**src/rtl/uart_tx_fifo_mmio.sv**
```systemverilog
// uart_tx_fifo_mmio
//   Memory-mapped buffered UART transmitter. CPU stores to TXDATA are queued
//   in a byte FIFO and sent 8N1 on uart_tx, so the CPU never stalls. STATUS
//   reports the FIFO level, overflow, empty, full and busy. Writing STATUS can
//   flush the FIFO (bit 0) and clear the overflow flag (bit 3). Read data is
//   registered, so it is valid the cycle after the address is presented.
// Ports
//   clk           system clock, all state on posedge
//   reset         asynchronous, active-high reset
//   memAddress    CPU byte address
//   memWriteData  CPU store data
//   memWrite      store strobe, one cycle per access
//   byteMask      byte-lane enables for stores (lane 0 qualifies all writes)
//   memReadData   registered read data, 0 when the block is not selected
//   uart_tx       serial output, idle high
module uart_tx_fifo_mmio #(
  parameter logic [31:0] BASE_MEMORY  = 32'hFFFF_FFE8,
  parameter logic [31:0] TOP_MEMORY   = 32'hFFFF_FFEF,
  parameter int          CLKS_PER_BIT = 104,
  parameter int          FIFO_DEPTH   = 16
) (
  input  logic        clk,
  input  logic        reset,
  input  logic [31:0] memAddress,
  input  logic [31:0] memWriteData,
  input  logic        memWrite,
  input  logic [3:0]  byteMask,
  output logic [31:0] memReadData,
  output logic        uart_tx
);

  localparam int PW = $clog2(FIFO_DEPTH) + 1;  // pointer width incl. wrap bit
  localparam int AW = PW - 1;                  // storage index width
  localparam int CW = $clog2(CLKS_PER_BIT);    // bit timer width

  localparam logic [1:0] ST_IDLE  = 2'd0;
  localparam logic [1:0] ST_START = 2'd1;
  localparam logic [1:0] ST_DATA  = 2'd2;
  localparam logic [1:0] ST_STOP  = 2'd3;

  localparam logic [CW-1:0] CNT_RELOAD = CW'(CLKS_PER_BIT - 1);
  localparam logic [PW-1:0] LEVEL_FULL = PW'(FIFO_DEPTH);

  logic [31:0]   off;
  logic          sel;
  logic          wr_en;
  logic          push_req;
  logic          status_wr;
  logic [PW-1:0] level;
  logic          full;
  logic          empty;
  logic          pop;
  logic [31:0]   status_word;
  logic          unused_bits;

  logic [7:0]    fifo_mem [FIFO_DEPTH];

  logic [PW-1:0] wr_ptr_d, wr_ptr_q;
  logic [PW-1:0] rd_ptr_d, rd_ptr_q;
  logic          ovf_d, ovf_q;
  logic [1:0]    state_d, state_q;
  logic [CW-1:0] cnt_d, cnt_q;
  logic [2:0]    idx_d, idx_q;
  logic [7:0]    shreg_d, shreg_q;
  logic          tx_d, tx_q;
  logic [31:0]   rdata_d, rdata_q;

  assign sel       = (memAddress >= BASE_MEMORY) && (memAddress <= TOP_MEMORY);
  assign off       = memAddress - BASE_MEMORY;
  assign wr_en     = sel && memWrite && byteMask[0];
  assign push_req  = wr_en && !off[2];
  assign status_wr = wr_en && off[2];

  // Level is the pointer difference; the extra wrap bit tells full from empty.
  assign level = wr_ptr_q - rd_ptr_q;
  assign full  = (level == LEVEL_FULL);
  assign empty = (level == PW'(0));

  // Address bits and data lanes this block never looks at.
  assign unused_bits = ^{off[31:3], off[1:0], memWriteData[31:8], byteMask[3:1]};

  assign memReadData = rdata_q;
  assign uart_tx     = tx_q;

  // FIFO storage: written only on an accepted push, no reset needed.
  always_ff @(posedge clk) begin
    if (push_req && !full) begin
      fifo_mem[wr_ptr_q[AW-1:0]] <= memWriteData[7:0];
    end
  end

  // Next-state logic: transmit FSM, FIFO pointers, overflow and read mux.
  always_comb begin
    wr_ptr_d = wr_ptr_q;
    rd_ptr_d = rd_ptr_q;
    ovf_d    = ovf_q;
    state_d  = state_q;
    cnt_d    = cnt_q;
    idx_d    = idx_q;
    shreg_d  = shreg_q;
    pop      = 1'b0;

    case (state_q)
      ST_IDLE: begin
        pop = !empty;
      end
      ST_START: begin
        if (cnt_q == CW'(0)) begin
          state_d = ST_DATA;
          idx_d   = 3'd0;
          cnt_d   = CNT_RELOAD;
        end else begin
          cnt_d = cnt_q - CW'(1);
        end
      end
      ST_DATA: begin
        if (cnt_q == CW'(0)) begin
          cnt_d = CNT_RELOAD;
          if (idx_q == 3'd7) begin
            state_d = ST_STOP;
          end else begin
            idx_d = idx_q + 3'd1;
          end
        end else begin
          cnt_d = cnt_q - CW'(1);
        end
      end
      ST_STOP: begin
        if (cnt_q == CW'(0)) begin
          // Back-to-back frames: a waiting byte starts right after the stop bit.
          if (!empty) begin
            pop = 1'b1;
          end else begin
            state_d = ST_IDLE;
          end
        end else begin
          cnt_d = cnt_q - CW'(1);
        end
      end
      default: begin
        state_d = ST_IDLE;
      end
    endcase

    if (pop) begin
      shreg_d  = fifo_mem[rd_ptr_q[AW-1:0]];
      cnt_d    = CNT_RELOAD;
      state_d  = ST_START;
      rd_ptr_d = rd_ptr_q + PW'(1);
    end else begin
      shreg_d = shreg_d;
    end

    // Full is judged on the start-of-cycle level, so a same-cycle pop does not
    // make room for the byte.
    if (push_req) begin
      if (full) begin
        ovf_d = 1'b1;
      end else begin
        wr_ptr_d = wr_ptr_q + PW'(1);
      end
    end else begin
      wr_ptr_d = wr_ptr_q;
    end

    // Flush overrides a same-cycle pop; the byte already loaded still goes out.
    if (status_wr) begin
      if (memWriteData[0]) begin
        rd_ptr_d = wr_ptr_q;
      end else begin
        rd_ptr_d = rd_ptr_d;
      end
      if (memWriteData[3]) begin
        ovf_d = 1'b0;
      end else begin
        ovf_d = ovf_d;
      end
    end else begin
      ovf_d = ovf_d;
    end

    // Line level follows the next state so uart_tx comes straight from a flop.
    case (state_d)
      ST_IDLE:  tx_d = 1'b1;
      ST_START: tx_d = 1'b0;
      ST_DATA:  tx_d = shreg_d[idx_d];
      ST_STOP:  tx_d = 1'b1;
      default:  tx_d = 1'b1;
    endcase

    status_word            = 32'h0000_0000;
    status_word[8 +: PW]   = level;
    status_word[3]         = ovf_q;
    status_word[2]         = empty;
    status_word[1]         = full;
    status_word[0]         = (state_q != ST_IDLE);

    if (sel && off[2]) begin
      rdata_d = status_word;
    end else begin
      rdata_d = 32'h0000_0000;
    end
  end

  // State registers; reset drops any frame in flight and forces the line idle.
  always_ff @(posedge clk or posedge reset) begin
    if (reset) begin
      wr_ptr_q <= '0;
      rd_ptr_q <= '0;
      ovf_q    <= 1'b0;
      state_q  <= ST_IDLE;
      cnt_q    <= '0;
      idx_q    <= 3'd0;
      shreg_q  <= 8'h00;
      tx_q     <= 1'b1;
      rdata_q  <= 32'h0000_0000;
    end else begin
      wr_ptr_q <= wr_ptr_d;
      rd_ptr_q <= rd_ptr_d;
      ovf_q    <= ovf_d;
      state_q  <= state_d;
      cnt_q    <= cnt_d;
      idx_q    <= idx_d;
      shreg_q  <= shreg_d;
      tx_q     <= tx_d;
      rdata_q  <= rdata_d;
    end
  end

endmodule

```
**config.mk**
```make
export PLATFORM = ihp-sg13g2
export DESIGN_NAME = uart_tx_fifo_mmio
export DESIGN_NICKNAME = d
export VERILOG_FILES = /design/src/rtl/uart_tx_fifo_mmio.sv
export SDC_FILE = /design/constraint.sdc
export NUM_CORES = 1
export LEC_CHECK = 0
export ABC_AREA = 1
export BUFFER_PORTS_ARGS = -buffer_cell sg13g2_buf_2
export CAP_MARGIN = 15
export CORE_ASPECT_RATIO = 1.25
export CORE_MARGIN = 20
export CORE_UTILIZATION = 48
export DETAILED_ROUTE_END_ITERATION = 8
export GPL_ROUTABILITY_DRIVEN = 0
export PLACE_DENSITY = 0.69
export SYNTH_ARGS = -nofsm -noshare
export SYNTH_HDL_FRONTEND = slang
export SYNTH_SLANG_ARGS = --single-unit
```
**constraint.sdc**
```tcl
create_clock -name clk -period 2.3 [get_ports clk]
set_input_delay 0.46 -clock clk [delete_from_list [all_inputs] [get_ports clk]]
set_output_delay 0.46 -clock clk [all_outputs]
set_load 0.02 [all_outputs]
```
==> flow_metrics.tcl, run 1 <==
set metrics [dict create \
    die_h_um 240 \
    vias 6962 \
    synth_common_cells "183 x nand2_1, 169 x dfrbpq_1, 141 x o21ai_1" \
    grt_pass1_vias 7004 \
    synth_cell_types 35 \
    drv_fanout 1 \
    rows 52 \
    grt_pass1_wl_mm 44.5 \
    worst-r2r-cell-count 17 \
    min_to "ovf_q" \
    layout.nets 1311 \
    tns_ns 0 \
    p_per_area_nw_per_um2 386 \
    fmax_mhz 530 \
    initial_core_util_pct 48.9 \
    root_buffer "buf_8" \
    antenna_found_initial 0 \
    wl_per_cell_um 22.6 \
    worstHoldPathCells 2 \
    clkLatencyLatePin_ns 0.36 \
    syn_avg_cell_area_um2 15.7 \
    cp-start-kind "flop" \
    status "complete, but fails checks" \
    yosys.area.top_type_share_pct 54.1 \
    cts_made_buffers 49 \
    cap_violations 0 \
    cts_setup_buffers 0 \
    clkPwrFrac_pct 42.6 \
    synth-seq-cells 169 \
    numPortBuffers 51 \
    avgViaCountPerCell 5.58 \
    cts_resized 0 \
    synth_largest_area_cell "dfrbpq_1" \
    regArea_um2 8280 \
    combPwrFrac_pct 1.6 \
    p_seq_share_pct 55.8 \
    path_class "reg -> reg" \
    report.final.hold_viol_count 0 \
    rrSetupSlack_ns 0.41 \
    clockBufferDepth 3 \
    critPathMaxFanout 8 \
    reg2reg_from "rd_ptr_q[0]" \
    ant_nets 0 \
    switchingPower_w 0.00104 \
    htree_levels 5 \
    min_period_over_period_pct 82.0 \
    grt_use_total_pct 7.95 \
    cp-end-kind "flop" \
    multi_input_area_um2 5900 \
    cts.clk_slew.worst_paths_ns 0.03 \
    antenna_cells 0 \
    fin_crit_ns 1.89 \
    dp_hpwl_mm 21.6 \
    cts_tree "built" \
    synth.yosys.seq_area_share_pct 54.1 \
    finClkSkew_ns 0.00691 \
    ir_drop_uv 4470 \
    hold_path.class "in -> reg" \
    switching_share_pct 14.6 \
    wirelength_mm 28.2 \
    worstMarginPinSlew_ns 0.338 \
    drive_gt1_share_pct 12.3 \
    relSlewSlack_pct 86.5 \
    cts.sinks 169 \
    n_fill_cell 1697 \
    synth_most_common_cell "nand2_1" \
    syn_area_um2 15300 \
    drt_iter0_drc 366 \
    firstDrtPassIters 4 \
    violations "max-fanout violations" \
    grt_max_degree 17 \
    synthTopCellsByArea "dfrbpq_1 54%, nand2_1 8.7%, o21ai_1 8.4%" \
    drc 0 \
    ys_warn_count 1 \
    rsz0062_at_grt "false" \
    timing.rr.end "fifo_mem[0][1]" \
    syn_to_final_growth_pct 20.0 \
    nWellTaps 0 \
    p_leak_nw 906 \
    core_um2 31300 \
    worstPathArrival_ns 2.12 \
    grt_remaining_overflow 0 \
    setup_violations 0 \
    die_area_um2 47900 \
    synth_flop_cell "dfrbpq_1" \
    boundaryPins 104 \
    slew_viol_final 0 \
    dpl.cell_count 1189 \
    cts_hold_buf 0 \
    die_w_um 200 \
    fin_cells 1247 \
    synth_cells 974 \
    timing.hold.worst.start "memWriteData[3]" \
    internal-power_w 0.00605 \
    required_ns 2.53 \
]
kinds of logic (layout without fill, tap and decap cells):
group / after synthesis / in the layout / share of synthesized area, %
simple gates: 459 / 459 / 25.6
buf+inv: 139 / 263 / 7.26
xor+xnor: 12 / 12 / 1.14
flops: 169 / 169 / 54.1
other cells: 2 / 151 / 0.0949
compound gates: 193 / 193 / 11.8
sequential cells by signal, summed over array words and instances (netlist names):
name         count
wr_ptr_q         5
cnt_q            7
uart_tx          1
state_q          2
memReadData      9
fifo_mem       128
ovf_q            1
shreg_q          8
idx_q            3
rd_ptr_q         5
routing by layer:
| metal | routed length, um | GRT usage [%] |
|---|---|---|
| Metal5 | 4 | 0 |
| Metal4 | 1080 | 0.0641 |
| Metal3 | 11500 | 11.9 |
| Metal2 | 15600 | 20.8 |
how the worst max path moves through the flow:
stage                      endpoint      startpoint  slack [ns]  cells after the start
floorplan           fifo_mem[10][7]  memAddress[19]        0.52                     13
global placement     fifo_mem[0][6]  memAddress[31]        0.15                     13
detailed placement   fifo_mem[0][6]  memAddress[31]        0.13                     13
CTS                         uart_tx     rd_ptr_q[0]        0.38                     15
global route                uart_tx     rd_ptr_q[0]        0.17                     15
finish               fifo_mem[0][1]     rd_ptr_q[0]        0.41                     17
worst max-delay path, cell delays in order, from the launching register on:
cell      delay [ns]
dfrbpq_1        0.31
nand2_2         0.11
a21oi_2         0.10
nor2b_2         0.04
nor2b_2         0.07
nand2_2         0.06
nand2_1         0.05
nand2_2         0.05
nand2_2         0.04
inv_2           0.03
nand2_2         0.04
nand2_2         0.12
inv_4           0.07
nand2_2         0.07
nor2_2          0.14
nand2_2         0.15
buf_1           0.18
o21ai_1         0.11
power by group through the flow:
stage	Clock [W]	Sequential, W	Combinational [W]
after floorplan	0	0.00399	0.0000708
after global placement	0	0.00399	0.000107
after detailed placement	0	0.00399	0.000108
after CTS	0.00305	0.00395	0.000108
after global routing	0.00320	0.00395	0.000129
final	0.00302	0.00396	0.000113
cell type report:
class / count / share of cell area (%)
tie cells: 151 / 5.97
repair buffers: 147 / 6.45
flip-flops and latches: 169 / 45.1
multi-input cells: 664 / 32.1
clock buffers: 49 / 8.19
clock inverters: 9 / 0.267
inverters: 58 / 1.90
per-stage QoR:
step | utilization [%] | hold slack (ns) | power, W | setup WS [ns] | area, um2
after floorplan | - | 0.257 | 0.00406 | 0.520 | 16400
after global placement | 53.7 | 0.263 | 0.00410 | 0.149 | 16800
after detailed placement | 53.7 | 0.265 | 0.00410 | 0.130 | 16800
after CTS | 58.6 | 0.226 | 0.00712 | 0.379 | 18400
after global routing | 58.6 | 0.226 | 0.00728 | 0.171 | 18400
final | 58.6 | 0.246 | 0.00709 | 0.414 | 18400
cell usage in the layout (no fill, tap or decap), drive strengths merged, types with 10 or more instances in the layout:
cell type and instances:
nand2b 67, nor2 35, tielo 23, nand3 108
inv 67, nand4 10, nand2 204, dfrbpq 169
a22oi 16, o21ai 141, nor2b 10, xnor2 12
and2 13, a21oi 32, tiehi 128, buf 196
(Power assumes the default switching activity.)
==> run 2, diff against run 1 <==
--- a/config.mk
+++ b/config.mk
@@ -13,7 +13,7 @@
 export CORE_UTILIZATION = 48
 export DETAILED_ROUTE_END_ITERATION = 8
 export GPL_ROUTABILITY_DRIVEN = 0
-export PLACE_DENSITY = 0.69
+export PLACE_DENSITY = 0.72
 export SYNTH_ARGS = -nofsm -noshare
 export SYNTH_HDL_FRONTEND = slang
 export SYNTH_SLANG_ARGS = --single-unit
==> constraint.sdc (replaced) <==
create_clock -name clk -period 1.7 [get_ports clk]
set_input_delay 0.34 -clock clk [delete_from_list [all_inputs] [get_ports clk]]
set_output_delay 0.34 -clock clk [all_outputs]
set_load 0.02 [all_outputs]
==> run 2 against run 1 <==
  * The flow still finishes with violations (max-fanout violations)
  * Global-route usage is 0.56 points higher
  * Sequential share of layout area shrank 2.8 points
  * Fmax rose by 15%
  * Cell count rose by 7.2%
  * Critical endpoint is now fifo_mem[15][2]
==> flow_metrics.tcl, run 2 (synthesis gave the netlist of run 1 again) <==
set metrics [dict create \
    cts_hold_buf 0 \
    grt_max_degree 17 \
    htree_levels 5 \
    worstPathArrival_ns 1.85 \
    cap_violations 0 \
    cts.sinks 169 \
    dpl.cell_count 1255 \
    wirelength_mm 30.4 \
    grt_pass1_wl_mm 47.5 \
    fin_crit_ns 1.63 \
    p_seq_share_pct 55.5 \
    fmax_mhz 612 \
    min_to "ovf_q" \
    n_fill_cell 1604 \
    setup_slack_ns 0.0665 \
    final_cell_mix "175 x nand2_1, 162 x dfrbpq_1, 141 x o21ai_1, 128 x tiehi, 119 x buf_1" \
    die_area_um2 47900 \
    dr_wl_metal4_mm 1.43 \
    status "complete, but fails checks" \
    place_area_um2 17700 \
    drc 0 \
    nWellTaps 0 \
    clkLatencyLatePin_ns 0.37 \
    path_class "reg -> reg" \
    drive_gt1_share_pct 17.5 \
    report.final.hold_viol_count 0 \
    violations "max-fanout violations" \
    layout_commonest_cell "nand2_1" \
    rrSetupSlack_ns 0.07 \
    core_um2 31300 \
    p_per_area_nw_per_um2 492 \
    required_ns 1.92 \
    switchingPower_w 0.00145 \
    drv_fanout 1 \
    min_period_over_period_pct 96.1 \
    numPortBuffers 51 \
    cts.clk_slew.worst_paths_ns 0.03 \
    ir_drop_uv 9540 \
    fin_cells 1337 \
    worstHoldPathCells 2 \
    worstMarginPinSlew_ns 0.288 \
    dpl_worst_slack_ns -0.225 \
    reg2reg_from "wr_ptr_q[0]" \
    antenna_found_initial 0 \
    worst-r2r-cell-count 15 \
    dp_hpwl_mm 23.3 \
    hold_path.class "in -> reg" \
    drt_iter0_drc 462 \
    slew_viol_final 0 \
    wl_per_cell_um 22.7 \
    metal2Wirelength_mm 17.5 \
    setup_violations 0 \
    largest_reg_flops 128 \
    cts_tree "built" \
    internal-power_w 0.00820 \
    whs_ns 0.118 \
    cp-start-kind "flop" \
    timing.rr.end "fifo_mem[15][2]" \
    rows 52 \
    ant_nets 0 \
    grt_remaining_overflow 0 \
    relSlewSlack_pct 88.5 \
    top_layer_used "Metal4" \
    utilization_pct 62.5 \
    antenna_cells 0 \
    grt_pass1_vias 7182 \
    wl_metal3_mm 11.4 \
    clockBufferDepth 3 \
    boundaryPins 104 \
    timing.hold.worst.start "memWriteData[3]" \
    cp-end-kind "flop" \
    clkPwrFrac_pct 42.8 \
    syn_to_final_growth_pct 28.0 \
    vias 7366 \
    combPwrFrac_pct 1.7 \
    die_h_um 240 \
    initial_core_util_pct 48.9 \
    finClkSkew_ns 0.0100 \
    switching_share_pct 15.0 \
    die_w_um 200 \
    layout.nets 1401 \
    avgViaCountPerCell 5.51 \
    stdcell_area_um2 19600 \
    firstDrtPassIters 4 \
    p_leak_nw 856 \
    cts_made_buffers 49 \
    grt_use_total_pct 8.52 \
    root_buffer "buf_8" \
    critPathMaxFanout 8 \
    rsz0062_at_grt "true" \
]
run 2: changes by cell type in the layout (fill, tap and decap cells not counted), sizes merged:
cell | previous run | this run
buf | 196 | 286
run 2: per-stage QoR:
stage,total power (W),setup TNS [ns]
after floorplan,0.00549,0
after global routing,0.00989,-0.362
after global placement,0.00555,-18.23
after CTS,0.00967,0
after detailed placement,0.00556,-23.32
final,0.00965,0
run 2: metal layers:
metal | GRT usage [%] | vias up
Metal5 | 0 | -
Metal4 | 0.238 | 0
Metal3 | 11.7 | 200
Metal2 | 23.3 | 3252
Metal1 | - | 3914
run 2: power by group through the flow:
stage / sequential, W / combinational, W / clock [W]
after floorplan: 0.00540 / 0.0000957 / 0
after global placement: 0.00540 / 0.000159 / 0
after detailed placement: 0.00540 / 0.000160 / 0
after CTS: 0.00535 / 0.000160 / 0.00416
after global routing: 0.00535 / 0.000190 / 0.00435
final: 0.00535 / 0.000168 / 0.00413
run 2: cell type report:
class	instances	area, um2	share of cell area, %
Inverter	58	361	1.84
Multi-Input combinational cell	664	5940	30.3
Tie cell	151	1100	5.59
Clock inverter	9	49.0	0.250
Clock buffer	49	1500	7.68
Sequential cell	169	8290	42.3
Timing Repair Buffer	237	2350	12.0
run 2: how the worst max path moves through the flow:
stage                         from               to  slack [ns]
global route              cnt_q[1]      rd_ptr_q[4]       -0.09
finish                 wr_ptr_q[0]  fifo_mem[15][2]        0.07
CTS                    wr_ptr_q[0]   fifo_mem[7][7]        0.01
floorplan           memAddress[19]  fifo_mem[10][7]        0.04
global placement    memAddress[31]   fifo_mem[3][6]       -0.18
detailed placement  memAddress[31]   fifo_mem[0][6]       -0.22
run 2: repair_timing:
item / 4_1_cts / 5_1_grt
resized for setup: 1 / 40
pin swaps: 0 / 24
setup buffers: 0 / 24
endpoints found under the hold margin: 0 / 0
endpoints found under the setup margin: 3 / 107
run 2: worst max-delay path, stage by stage (launching register included):
cell,delay (ns)
dfrbpq_2,0.21
inv_8,0.04
nand2_2,0.06
a21oi_2,0.09
buf_1,0.09
xnor2_1,0.09
nor2_1,0.05
nor2b_2,0.10
nand2_2,0.05
nand2_2,0.09
buf_1,0.10
buf_1,0.10
nor3_2,0.09
nand2_2,0.09
buf_4,0.12
o21ai_1,0.13
